$ cat src/rtl/wishbone_arbiter_pkg.sv
// Shared FSM encoding and sizing helper for the round-robin Wishbone arbiter.
package wishbone_arb_pkg;

    typedef enum logic [1:0] {
        IDLE  = 2'd0,
        GRANT = 2'd1,
        TOUT  = 2'd2
    } arb_state_e;

    function automatic int unsigned wd_width(input int unsigned max_cnt);
        return $clog2(max_cnt + 32'd1);
    endfunction

endpackage

$ cat src/rtl/wishbone_arbiter_rr_picker.sv
// Combinational round-robin picker: first unmasked request after ptr_i wins,
// wrapping back to ptr_i itself as the lowest-priority candidate.
module rr_picker #(
    parameter int N  = 2,
    parameter int IW = $clog2(N)
) (
    input  logic [N-1:0]  req_i,
    input  logic [N-1:0]  mask_i,
    input  logic [IW-1:0] ptr_i,
    output logic          valid_o,
    output logic [IW-1:0] idx_o
);

    logic [N-1:0] eligible_s;

    assign eligible_s = req_i & ~mask_i;

    // walk ptr+1 .. ptr modulo N, keeping the first eligible hit
    always_comb begin : pick
        int cand;
        valid_o = 1'b0;
        idx_o   = '0;
        cand    = 0;
        for (int k = 1; k <= N; k++) begin
            cand = (int'(ptr_i) + k) % N;
            if (!valid_o && eligible_s[IW'(cand)]) begin
                valid_o = 1'b1;
                idx_o   = IW'(cand);
            end else begin
                valid_o = valid_o;
            end
        end
    end

endmodule

$ cat src/rtl/wishbone_arbiter.sv
// Round-robin Wishbone bus arbiter with lock support and an unanswered-strobe
// watchdog that revokes the grant after TIMEOUT stalled cycles.
module wishbone_arbiter
    import wishbone_arb_pkg::*;
#(
    parameter int N_MASTER = 2,
    parameter int TIMEOUT  = 255
) (
    input  logic                        clk_i,
    input  logic                        rstn_i,
    input  logic [N_MASTER-1:0]         cyc_i,
    input  logic [N_MASTER-1:0]         stb_i,
    input  logic [N_MASTER-1:0]         lock_i,
    input  logic                        ack_i,
    input  logic                        err_i,
    input  logic                        rty_i,
    output logic [N_MASTER-1:0]         gnt_o,
    output logic [$clog2(N_MASTER)-1:0] owner_o,
    output logic                        busy_o,
    output logic                        timeout_o,
    output logic [$clog2(N_MASTER)-1:0] timeout_id_o
);

    localparam int                  IW      = $clog2(N_MASTER);
    localparam int                  WW      = int'(wd_width(TIMEOUT));
    localparam logic [IW-1:0]       PTR_RST = IW'(N_MASTER - 1);
    localparam logic [WW-1:0]       WD_MAX  = WW'(TIMEOUT);
    localparam logic [N_MASTER-1:0] ONE_HOT = N_MASTER'(1);

    arb_state_e            state_q, state_d;
    logic [N_MASTER-1:0]   gnt_q, gnt_d;
    logic [IW-1:0]         owner_q, owner_d;
    logic                  busy_q, busy_d;
    logic                  tout_q, tout_d;
    logic [IW-1:0]         tout_id_q, tout_id_d;
    logic [WW-1:0]         wd_q, wd_d;
    logic [IW-1:0]         ptr_q, ptr_d;

    logic                  pick_valid_s;
    logic [IW-1:0]         pick_idx_s;
    logic [N_MASTER-1:0]   pick_gnt_s;
    logic                  hold_s;
    logic                  wd_inc_s;

    // One picker serves both idle arbitration (mask empty) and release
    // arbitration (current owner masked); gnt_q is zero outside GRANT.
    rr_picker #(
        .N  (N_MASTER),
        .IW (IW)
    ) u_picker (
        .req_i   (cyc_i),
        .mask_i  (gnt_q),
        .ptr_i   (ptr_q),
        .valid_o (pick_valid_s),
        .idx_o   (pick_idx_s)
    );

    assign pick_gnt_s = ONE_HOT << pick_idx_s;
    assign hold_s     = cyc_i[owner_q] | lock_i[owner_q];
    assign wd_inc_s   = stb_i[owner_q] & ~(ack_i | err_i | rty_i);

    // next-state, grant and watchdog computation
    always_comb begin
        state_d   = state_q;
        gnt_d     = gnt_q;
        owner_d   = owner_q;
        busy_d    = busy_q;
        tout_d    = 1'b0;
        tout_id_d = tout_id_q;
        wd_d      = wd_q;
        ptr_d     = ptr_q;
        case (state_q)
            IDLE: begin
                wd_d = '0;
                if (pick_valid_s) begin
                    state_d = GRANT;
                    gnt_d   = pick_gnt_s;
                    owner_d = pick_idx_s;
                    busy_d  = 1'b1;
                    ptr_d   = pick_idx_s;
                end else begin
                    gnt_d   = '0;
                    owner_d = '0;
                    busy_d  = 1'b0;
                end
            end
            GRANT: begin
                // a response in the same cycle clears wd_inc_s, so it beats the timeout
                if (wd_inc_s && (wd_q == WD_MAX)) begin
                    state_d   = TOUT;
                    gnt_d     = '0;
                    owner_d   = '0;
                    busy_d    = 1'b0;
                    tout_d    = 1'b1;
                    tout_id_d = owner_q;
                    wd_d      = '0;
                end else if (hold_s) begin
                    wd_d = wd_inc_s ? (wd_q + WW'(1)) : '0;
                end else if (pick_valid_s) begin
                    gnt_d   = pick_gnt_s;
                    owner_d = pick_idx_s;
                    ptr_d   = pick_idx_s;
                    wd_d    = '0;
                end else begin
                    state_d = IDLE;
                    gnt_d   = '0;
                    owner_d = '0;
                    busy_d  = 1'b0;
                    wd_d    = '0;
                end
            end
            TOUT: begin
                state_d = IDLE;
                gnt_d   = '0;
                owner_d = '0;
                busy_d  = 1'b0;
                wd_d    = '0;
            end
            default: begin
                state_d = IDLE;
                gnt_d   = '0;
                owner_d = '0;
                busy_d  = 1'b0;
                wd_d    = '0;
            end
        endcase
    end

    // state and output registers
    always_ff @(posedge clk_i or negedge rstn_i) begin
        if (!rstn_i) begin
            state_q   <= IDLE;
            gnt_q     <= '0;
            owner_q   <= '0;
            busy_q    <= 1'b0;
            tout_q    <= 1'b0;
            tout_id_q <= '0;
            wd_q      <= '0;
            ptr_q     <= PTR_RST;
        end else begin
            state_q   <= state_d;
            gnt_q     <= gnt_d;
            owner_q   <= owner_d;
            busy_q    <= busy_d;
            tout_q    <= tout_d;
            tout_id_q <= tout_id_d;
            wd_q      <= wd_d;
            ptr_q     <= ptr_d;
        end
    end

    assign gnt_o        = gnt_q;
    assign owner_o      = owner_q;
    assign busy_o       = busy_q;
    assign timeout_o    = tout_q;
    assign timeout_id_o = tout_id_q;

endmodule
$ cat config.mk
export PLATFORM = asap7
export DESIGN_NAME = wishbone_arbiter
export DESIGN_NICKNAME = d
export VERILOG_FILES = /design/src/rtl/wishbone_arbiter_pkg.sv /design/src/rtl/wishbone_arbiter_rr_picker.sv /design/src/rtl/wishbone_arbiter.sv
export SDC_FILE = /design/constraint.sdc
export NUM_CORES = 1
export LEC_CHECK = 0
export BUFFER_PORTS_ARGS = -buffer_cell BUFx2_ASAP7_75t_R
export CORE_MARGIN = 1.2
export CORE_UTILIZATION = 45
export CORNER = TC
export DETAILED_ROUTE_END_ITERATION = 16
export HOLD_SLACK_MARGIN = 15.0
export PLACE_DENSITY_LB_ADDON = 0.15
export SYNTH_ARGS = -nofsm -noshare
export SYNTH_HDL_FRONTEND = slang
export SYNTH_SLANG_ARGS = --single-unit
$ cat constraint.sdc
# times in ps, capacitances in fF
create_clock -name clk_i -period 820 [get_ports clk_i]
set_input_delay 164 -clock clk_i [delete_from_list [all_inputs] [get_ports clk_i]]
set_output_delay 164 -clock clk_i [all_outputs]
set_load 2 [all_outputs]
; ---- Yosys cells after proc, flatten, opt, wreduce, memory -nomap -nowiden
; Cells that the tools add are included.
[word_totals]
regBits = 17
input_bits = 11
output_inout_bits = 6
wordCells = 80
[classes]
addsub = 3
n_lt_le_gt_ge = 3
eq_ne = 7
shift = 1
n_mux = 42
n_bitwise = 7
n_reduce_logical = 9
[ops]
columns = cell, count
row1 = $mux W8, 4
row2 = $mux W1, 26
row3 = $mux W2, 7
row4 = $add A8 B1 Y8 const B, 1
row5 = $eq A8 B8 Y1 const B, 1
row6 = $pmux W2 S2, 2
row7 = $lt A1 B3 Y1 const B, 2
row8 = $ne A2 B2 Y1 const B, 3
row9 = $ne A3 B3 Y1 const B, 2
row10 = $pmux W1 S2, 3
row11 = $reduce_and A3 Y1, 2
row12 = $reduce_and A2 Y1, 2
row13 = $or A1 B1 Y1, 3
row14 = $add A1 B1 Y1 const B, 2
row15 = $and A1 B1 Y1, 2
row16 = $eq A2 B1 Y1 const B, 1
row17 = $logic_and A1 B1 Y1, 2
row18 = $logic_not A2 Y1, 1
row19 = $lt A1 B2 Y1 const B, 1
row20 = $not A1 Y1, 2
row21 = $reduce_bool A2 Y1, 1
row22 = $shl A1 B1 Y2 const A, 1
row23 = $logic_not A1 Y1, 1

; ---- Depth between registers and ports, before layout
; Gate-level depths: netlist of run 1.
[logic_depth]
ltp_word = 13
mapped_depth = 5
depth_no_buf = 5

; ---- By module
; Synthesis of run 1 repeated with hierarchy kept, for this count alone.
[hier_totals]
cells_unflattened = 84
area_unflattened_um2 = 11.883
[by_module_without_submodules]
columns = module, n_inst, cells_per_inst, area_per_inst_um2, seq_area_each_um2
row1 = wishbone_arbiter, 1, 80, 11.591, 6.065
row2 = rr_picker, 1, 4, 0.292, 0.000

; ---- Least setup slack after synthesis of run 1
; No wires, ideal clock.
[synth_timing]
path_type = input -> register
start = in lock_i[0]
end = reg wd_q[2]
setup_ps = 21.2
arrival_ps = 292.9
t_required_ps = 798.8
setup_slack_ps = 506.0
path_stages = 4
n_path_buf = 0
path_cell_list = OR3x1 > AND4x1 > AND3x1 > AND3x1
[synth_between]
elab_chain_len = 6
[synth_rtl]
columns = item, line_no
row1 = from (decl), wishbone_arbiter.sv:13  ; input logic [N_MASTER-1:0] lock_i,
row2 = $mux W1 (not written as such) (2 in a row), wishbone_arbiter.sv:59  ; assign hold_s = cyc_i[owner_q] | lock_i[owner_q];
row3 = $or A1 B1 Y1, wishbone_arbiter.sv:59
row4 = $mux W8, wishbone_arbiter.sv:97  ; end else if (hold_s) begin
row5 = $mux W8, wishbone_arbiter.sv:89  ; if (wd_inc_s && (wd_q == WD_MAX)) begin
row6 = $mux W8, wishbone_arbiter.sv:72  ; case (state_q)
row7 = net wd_d[2], wishbone_arbiter.sv:36  ; logic [WW-1:0] wd_q, wd_d;
row8 = to (signal assigned), wishbone_arbiter.sv:147  ; wd_q <= wd_d;
row9 = to (decl), wishbone_arbiter.sv:36
; The timed path passes the listed nets, and every way through them passes these cells. The select of a mux whose other input is x is not followed.
; A chain may end at the register's enable or synchronous reset.

; ---- Worst setup path in the final report of run 1
[layout_timing]
start = reg owner_q, in the netlist owner_o
end = out owner_o
[layout_lines]
columns = item, line_no
row1 = from (decl), wishbone_arbiter.sv:32  ; logic [IW-1:0] owner_q, owner_d;
row2 = from (signal assigned), wishbone_arbiter.sv:143  ; owner_q <= owner_d;
row3 = to (decl), wishbone_arbiter.sv:18  ; output logic [$clog2(N_MASTER)-1:0] owner_o,
; No word-level cell between the ends.

==> impl_metrics.tcl, run 1 <==
set metrics [dict create \
    synth.most_common_cell "DFFASRHQNx1" \
    cp-end-kind "primary output" \
    h-tree-depth 1 \
    fin_nets 119 \
    total_power_mw 0.0556 \
    design.die.area_um2 54.9 \
    fin_crit_ps 338 \
    first_iter_violations 19 \
    crit_start "owner_o" \
    cts_buffer_depth 2 \
    worst_pin_slew_ps 68.3 \
    intPower_mw 0.0367 \
    final_util 0.600 \
    clock.fmax_ghz 2.96 \
    fin_crit_sh 0.412 \
    rows 18 \
    start_util 0.468 \
    wl_per_cell_um 1.29 \
    async_flop_share 1.00 \
    area_growth_pct 28.3 \
    numCtsBuffers 3 \
    synth_ff_type "DFFASRHQNx1" \
    yosys-top-cells-area "DFFASRHQNx1 54%, OR3x1 6.2%, AND3x1 5.4%, AND2x2 4.6%, NAND2x1 3.9%" \
    synth_area_per_cell_um2 0.155 \
    cts_resized 0 \
    cap_viol_max_count 0 \
    netlist.top_cell.by_area "DFFASRHQNx1" \
    die_x_um 7.41 \
    portBuffers 16 \
    p_leak_nw 9.11 \
    grt_pass1_wl_um 312 \
    setup_viol 0 \
    wirelength_um 184 \
    r2r-start "wd_q[0]" \
    cts.sinks 16 \
    grt.total_usage 0.0433 \
    seq_area_frac_synth 0.537 \
    seq_power_share 0.397 \
    post_drt_via_cell_ratio 5.30 \
    synth_commonest_cells "16 x DFFASRHQNx1, 9 x INVx1, 8 x OR3x1" \
    hold_buffers 0 \
    dp_hpwl_um 149 \
    synth-seq-cells 16 \
    pin_count 17 \
    diodes 0 \
    crit_required_ps 656 \
    drive_gt1_frac 0.327 \
    finalClockSkew_ps 3.74 \
    path_max_fanout 6 \
    n_fill_cell 149 \
    fp.coreArea_um2 24.1 \
    rsz0062_at_grt "no" \
    syn_area_um2 11.3 \
    critPathLaunchType "register" \
    cts_tree "done" \
    yosys.cell_types.count 22 \
    ys.warnings.count 1 \
    p_per_area_nw_per_um2 3840 \
    max_slew_margin 0.787 \
    ant_nets 0 \
    status "finished clean" \
    drv_slew 0 \
    path_class "reg2out" \
    crit_arrival_ps 174 \
    hold_violations 0 \
    clk-insertion-delay-late_ps 43 \
    route.detailed.drc 0 \
    holdCritPathClass "reg2reg" \
    switching_power_mw 0.0190 \
    hold_path.startpoint "ptr_q" \
    grt_pass1_vias 750 \
    cts_root_buf "BUFx2" \
    grt_start_max_net_pins 17 \
    dr.pass1.iters 2 \
    p_comb_frac 0.335 \
    syn_inst 73 \
    num_vias 758 \
    ir_worst_vdd_uv 1710 \
    cts_setup_buffers 0 \
    power_frac_clock 0.267 \
    grt-ovfl-total 0 \
    final_cells 143 \
    path_clk_slew_ps 29 \
    swShare 0.341 \
    die_h_um 7.41 \
    tns_ps 0 \
    routabilityCongestion 0.495 \
    synth.top_cell.area_share 0.537 \
    dpl.cell_count 139 \
]
==> sequential cells by signal, indices dropped and copies added, names as in the netlist <==
signal        flops
timeout_o         1
state_q           2
gnt_o             1
busy_o            1
ptr_q             1
owner_o           1
timeout_id_o      1
wd_q              8
==> power by group through the flow <==
stage          Combinational (mW)  Clock, mW  Sequential (mW)
3_3_place_gp               0.0186          0           0.0227
3_5_place_dp               0.0187          0           0.0227
4_1_cts                    0.0188     0.0152           0.0222
6_report                   0.0186     0.0149           0.0221
2_1_floorplan              0.0145          0           0.0224
5_1_grt                    0.0198     0.0158           0.0223
==> path summary, 6_finish.rpt <==
| kind | end | slack, ps | depth (start not counted) |
|---|---|---|---|
| hold reg to reg | ptr_q | 61 | 1 |
| hold / removal | ptr_q | 61 | 1 |
| min in group asynchronous | wd_q[1] | 121 | 1 |
| max in group asynchronous | ptr_q | 657 | 1 |
| setup reg to reg | ptr_q | 523 | 5 |
| setup / recovery | owner_o | 482 | 2 |
==> critical path, stage by stage (launching register included) <==
cell and delay [ps]:
DFFASRHQNx1 68, INVx1 32, BUFx2 30
==> cell usage in the layout, fill, tap and decap left out, types with 2 or more instances in the layout <==
master,instances
AND2x2,6
BUFx2,19
TIEHIx1,16
NOR3x1,2
OR3x1,8
DFFASRHQNx1,16
OR2x2,2
OA21x2,3
OR4x1,2
AND3x1,7
NAND2x1,5
AO22x2,2
INVx1,9
==> logic make-up after synthesis <==
logic type      Yosys count  synth area share
simple gates             36             0.303
flops                    16             0.537
buf+inv                  10            0.0413
compound gates            8            0.0852
xor+xnor                  2            0.0297
other cells               1           0.00387
==> routing by layer <==
metal,wire [um],share of wire,up-vias,global-route usage
M5,18,0.098,0,0.0330
M4,8,0.043,17,0.0146
M3,88,0.48,34,0.0815
M1,-,-,294,-
M7,0,0,-,0
M2,68,0.37,413,0.0849
M6,0,0,0,0
==> final cells by class <==
type | count | area [um^2] | area share
clock buffer | 4 | 0.394 | 0.0272
tap | 36 | 1.05 | 0.0724
tie | 16 | 0.700 | 0.0483
inverter | 9 | 0.394 | 0.0272
timing repair buffer | 16 | 1.17 | 0.0805
multi-input combinational | 46 | 4.72 | 0.326
sequential | 16 | 6.07 | 0.419
==> through the flow <==
stage	instance area (um^2)	hold WS (ps)	setup slack (ps)
finish	14.5	61.1	482
global route	14.5	63.6	474
CTS	14.5	61.8	481
detailed placement	14.1	62.8	475
global placement	14.1	62.4	478
floorplan	12.0	59.5	506
Note: power is estimated with default switching activity, not from simulation.
==> run 2: changes to the inputs <==
ABC_AREA = 1   (was default)
clock period = 320 ps   (was 820 ps; I/O delays follow)
==> impl_metrics.tcl, run 2 <==
set metrics [dict create \
    path_max_fanout 7 \
    routabilityCongestion 0.451 \
    hold_buffers 0 \
    top_register "wd_q" \
    largest_reg_flops 8 \
    path_class "reg2reg" \
    synth_commonest_cells "16 x DFFASRHQNx1, 14 x NOR2x1, 12 x NAND2x1" \
    cts_setup_buffers 0 \
    mostFrequentLayoutCell "BUFx2" \
    largestRegisters "wd_q: 8 flops, state_q: 2 flops" \
    holdCritPathClass "in2async" \
    first_iter_violations 4 \
    syn_area_um2 13.5 \
    drv_slew 0 \
    seq_area_frac_synth 0.448 \
    fin_crit_sh 0.845 \
    max_slew_margin 0.785 \
    synth.top_cell.area_share 0.448 \
    dr.pass1.iters 2 \
    finalClockSkew_ps 3.45 \
    yosys.cell_types.count 20 \
    mostFrequentLayoutCells "19 x BUFx2, 16 x DFFASRHQNx1, 16 x TIEHIx1" \
    grt-ovfl-total 0 \
    cts_root_buf "BUFx2" \
    num_vias 781 \
    dp_hpwl_um 172 \
    ant_nets 0 \
    cpMaxStageDelayCell "DFFASRHQNx1" \
    crit_start "wd_q[0]" \
    status "finished clean" \
    setup_viol 0 \
    tns_ps 0 \
    cts_buffer_depth 2 \
    fin_ws_ps 49.5 \
    crit_arrival_ps 297 \
    grt.total_usage 0.0469 \
    fp.coreArea_um2 27.7 \
    diodes 0 \
    drive_gt1_frac 0.325 \
    grt_pass1_vias 848 \
    p_per_area_nw_per_um2 10100 \
    cts_resized 0 \
    start_util 0.489 \
    synth_ff_type "DFFASRHQNx1" \
    pin_count 17 \
    max_stage_delay_ps 80 \
    hold_violations 0 \
    cap_viol_max_count 0 \
    worst_pin_slew_ps 68.8 \
    crit_path_frequent_cell "NOR2x2" \
    die_h_um 7.89 \
    cts.sinks 16 \
    rows 19 \
    cp_cell_sequence "NOR2x2 -> NAND2x2 -> NOR2x2 -> NAND2x2 -> NOR2x2 -> NOR2x2 -> NAND2x2 -> NOR2x1" \
    grt_busiest_layer "M3" \
    r2r-start "wd_q[0]" \
    area_growth_pct 24.0 \
    wl_per_cell_um 1.27 \
    grtUsagem4 0.0145 \
    ir_worst_vdd_uv 4400 \
    cp-end-kind "register" \
    p_leak_nw 10.2 \
    grt_use_m3 0.100 \
    synth.most_common_cell "DFFASRHQNx1" \
    synth_area_per_cell_um2 0.152 \
    n_fill_cell 160 \
    route.detailed.drc 0 \
    grt_pass1_wl_um 351 \
    synth-seq-cells 16 \
    fin_crit_ps 270 \
    cts_tree "done" \
    fin_nets 135 \
    rsz0062_at_grt "no" \
    ys.warnings.count 1 \
    numCtsBuffers 3 \
    die_x_um 7.89 \
    h-tree-depth 1 \
    critPathLaunchType "register" \
    use_m2 0.0869 \
    wirelength_um 205 \
    portBuffers 16 \
    async_flop_share 1.00 \
    yosys-top-cells-area "DFFASRHQNx1 45%, NOR2x1 9.0%, NAND2x1 7.8%, NAND2x2 5.4%, XNOR2x2 4.7%" \
    clock.fmax_ghz 3.70 \
    grt_start_max_net_pins 17 \
    syn_inst 89 \
    crit_required_ps 347 \
    pre_cts_slack_ps 48.0 \
    path_clk_slew_ps 29 \
    netlist.top_cell.by_area "DFFASRHQNx1" \
    design.die.area_um2 62.2 \
    post_drt_via_cell_ratio 4.85 \
    clk-insertion-delay-late_ps 44 \
]
run 2: cell types whose count changed after synthesis, sizes merged, moves of 3 or more:
cell   before  now
AND2        7    1
NOR2        1   18
AND3        7    3
NAND2       5   17
OR3         8    3
OA21        3    0
XNOR2       1    4
AO22        3    0
run 2: cells by family after synthesis:
logic type / count (synthesis) / share of synthesized area
AND/OR/NAND/NOR: 47 / 0.376
other: 1 / 0.00323
XOR/XNOR: 7 / 0.0829
buffers and inverters: 12 / 0.0431
AO/OA/AOI/OAI: 6 / 0.0474
flip-flops: 16 / 0.448
run 2: final timing paths:
path	to	slack, ps	depth (start not counted)
min in group clk_i	gnt_o[0]	55	4
min	wd_q[2]	21	1
max	wd_q[3]	50	8
min reg2reg	busy_o	56	1
max in group asynchronous	ptr_q	257	1
max reg2reg	wd_q[3]	50	8
run 2: worst max-delay path: cells and delay by family, from the launching register on:
kind             cells  cell delay, ps
and+or+nand+nor      8             170
DFF                  1              80
run 2: final cells by class:
type / instances / area (um^2) / share of cell area
multi-input combinational: 60 / 6.85 / 0.408
sequential: 16 / 6.07 / 0.361
timing repair buffer: 16 / 1.17 / 0.0694
tap: 38 / 1.11 / 0.0660
tie: 16 / 0.700 / 0.0417
inverter: 11 / 0.510 / 0.0304
clock buffer: 4 / 0.394 / 0.0234
run 2: per-layer routing:
metal | wire length, um | vias up | share of wire
M7 | 0 | - | 0
M6 | 0 | 0 | 0
M5 | 19 | 0 | 0.093
M4 | 7 | 19 | 0.034
M3 | 110 | 24 | 0.54
M2 | 67 | 416 | 0.33
M1 | - | 322 | -
run 2: through the flow:
step / util / power [mW] / hold slack (ps) / cells / cell area (um^2)
floorplan: - / 0.118 / 37.3 / 104 / 14.2
global placement: 0.592 / 0.132 / 57.4 / 157 / 16.4
CTS: 0.606 / 0.171 / 20.8 / 161 / 16.8
finish: 0.606 / 0.169 / 20.7 / 161 / 16.8
global route: 0.606 / 0.178 / 18.6 / 161 / 16.8
detailed placement: 0.592 / 0.132 / 58.2 / 157 / 16.4
run 2: report_power, final:
group	internal [mW]	leakage, nW	switching [mW]
clock	0.0201	0.443	0.0191
sequential	0.0518	2.44	0.00923
combinational	0.0245	7.35	0.0448
==> run 3: changes to the inputs <==
clock period = 230 ps   (was 320 ps; I/O delays follow)
==> impl_metrics.tcl, run 3 (same netlist as run 2, synthesis figures left out) <==
set metrics [dict create \
    hold_violations 0 \
    grt_pass1_vias 887 \
    pin_count 17 \
    cp-end-kind "register" \
    n_fill_cell 156 \
    num_vias 905 \
    cts.sinks 16 \
    top_register "wd_q" \
    dr.pass1.iters 2 \
    grt_pass1_wl_um 364 \
    wirelength_um 224 \
    mostFrequentLayoutCells "20 x BUFx2, 16 x DFFASRHQNx1, 16 x TIEHIx1" \
    cpMaxStageDelayCell "DFFASRHQNx1" \
    max_stage_delay_ps 82 \
    ir_worst_vdd_uv 7130 \
    dp_hpwl_um 180 \
    p_per_area_nw_per_um2 13800 \
    mostFrequentLayoutCell "BUFx2" \
    path_max_fanout 4 \
    route.detailed.drc 0 \
    largest_reg_flops 8 \
    fin_crit_sh 1.06 \
    clk-insertion-delay-late_ps 44 \
    fin_nets 154 \
    cap_viol_max_count 0 \
    total_power_mw 0.257 \
    crit_required_ps 257 \
    h-tree-depth 1 \
    post_drt_via_cell_ratio 5.03 \
    diodes 0 \
    worst_pin_slew_ps 73.9 \
    timing.rr.end "ptr_q" \
    crit_arrival_ps 270 \
    path_class "reg2reg" \
    largestRegisters "wd_q: 8 flops, state_q: 2 flops" \
    cp_cell_sequence "BUFx3 -> NOR3x1 -> NOR2x1 -> NAND2x2 -> NAND2x2 -> AOI21x1 -> NAND2x1 -> NAND2x1" \
    p_leak_nw 14.2 \
    area_growth_pct 37.9 \
    design.die.area_um2 62.2 \
    numCtsBuffers 3 \
    grt-ovfl-total 0 \
    max_slew_margin 0.769 \
    start_util 0.489 \
    cts_root_buf "BUFx2" \
    wl_per_cell_um 1.24 \
    setup_viol 14 \
    holdWs_ps 18.7 \
    holdCritPathClass "in2async" \
    critPathLaunchType "register" \
    cts_tree "done" \
    violations "setup timing" \
    ant_nets 0 \
    fp.coreArea_um2 27.7 \
    grt_start_max_net_pins 17 \
    clock.fmax_ghz 4.12 \
    status "finished, violations left" \
    drive_gt1_frac 0.430 \
    routabilityCongestion 0.463 \
    portBuffers 16 \
    r2r-start "owner_o" \
    die_h_um 7.89 \
    die_x_um 7.89 \
    rr_worst_depth 8 \
    finalClockSkew_ps 3.39 \
    rows 19 \
    rsz0062_at_grt "yes" \
    cts_buffer_depth 2 \
    worst-r2r-setup-slack_ps -13 \
    grt.total_usage 0.0477 \
    fin_crit_ps 243 \
    fin_ws_ps -12.7 \
    path_clk_slew_ps 29 \
    drv_slew 0 \
    first_iter_violations 2 \
]
[run 3: cell types whose count changed in the layout (fill, tap and decap cells not counted)]
cell,delta
BUFx3,+15
NAND2x1,-2
BUFx4f,+2
NAND2x2,+2
BUFx2,+1
BUFx6f,+1
[run 3: critical path, delay by kind of cell, from the launching register on]
kind,cells,cell delay [ps]
simple gates,6,93
flops,1,82
buf+inv,1,31
compound gates,1,19
[run 3: final cells by class]
cell class                 count  area, um^2  area share
clock buffer                   4       0.394      0.0211
inverter                      11       0.510      0.0273
multi-input combinational     60        6.97       0.373
sequential                    16        6.07       0.325
tap                           38        1.11      0.0593
tie                           16       0.700      0.0375
timing repair buffer          35        2.93       0.157
[run 3: report_power, final]
part	internal (mW)	total (mW)	switching (mW)	leakage (nW)
clock network	0.0280	0.0541	0.0261	0.443
registers	0.0720	0.0817	0.00967	2.44
logic	0.0486	0.121	0.0726	11.3
total	0.149	0.257	0.108	14.2
[run 3: repair_timing]
item | in CTS | in global routing
pin swaps | 12 | 8
hold buffers | 1 | 0
setup buffers | 2 | 0
endpoints found under the hold margin | 16 | 0
gates resized for setup | 1 | 3
endpoints found under the setup margin | 16 | 18
[run 3: routing by layer]
layer / GRT usage / vias up / wire, um
M7: 0 / - / 0
M2: 0.0857 / 473 / 67
M4: 0.0172 / 19 / 17
M5: 0.0177 / 0 / 18
M6: 0 / 0 / 0
M3: 0.110 / 53 / 120
M1: - / 360 / -
[run 3: metrics by stage]
step / area, um^2 / TNS [ps] / utilization / worst slack (ps) / cells
floorplan: 14.2 / -219 / - / -20.3 / 104
global route: 18.7 / -276 / 0.674 / -21.9 / 180
CTS: 18.5 / -179 / 0.669 / -17.0 / 180
finish: 18.7 / -136 / 0.674 / -12.7 / 180
detailed placement: 17.9 / -212 / 0.645 / -18.6 / 173
global placement: 17.9 / -132 / 0.645 / -14.9 / 173
[run 3: worst max path at each step]
stage                       start       to  cells past startpoint
after global placement    owner_o  owner_o                      7
final                     owner_o    ptr_q                      8
after detailed placement  owner_o  wd_q[2]                      8
after floorplan           wd_q[0]  wd_q[1]                      8
after global routing      owner_o  wd_q[6]                      7
after CTS                 owner_o    ptr_q                      8
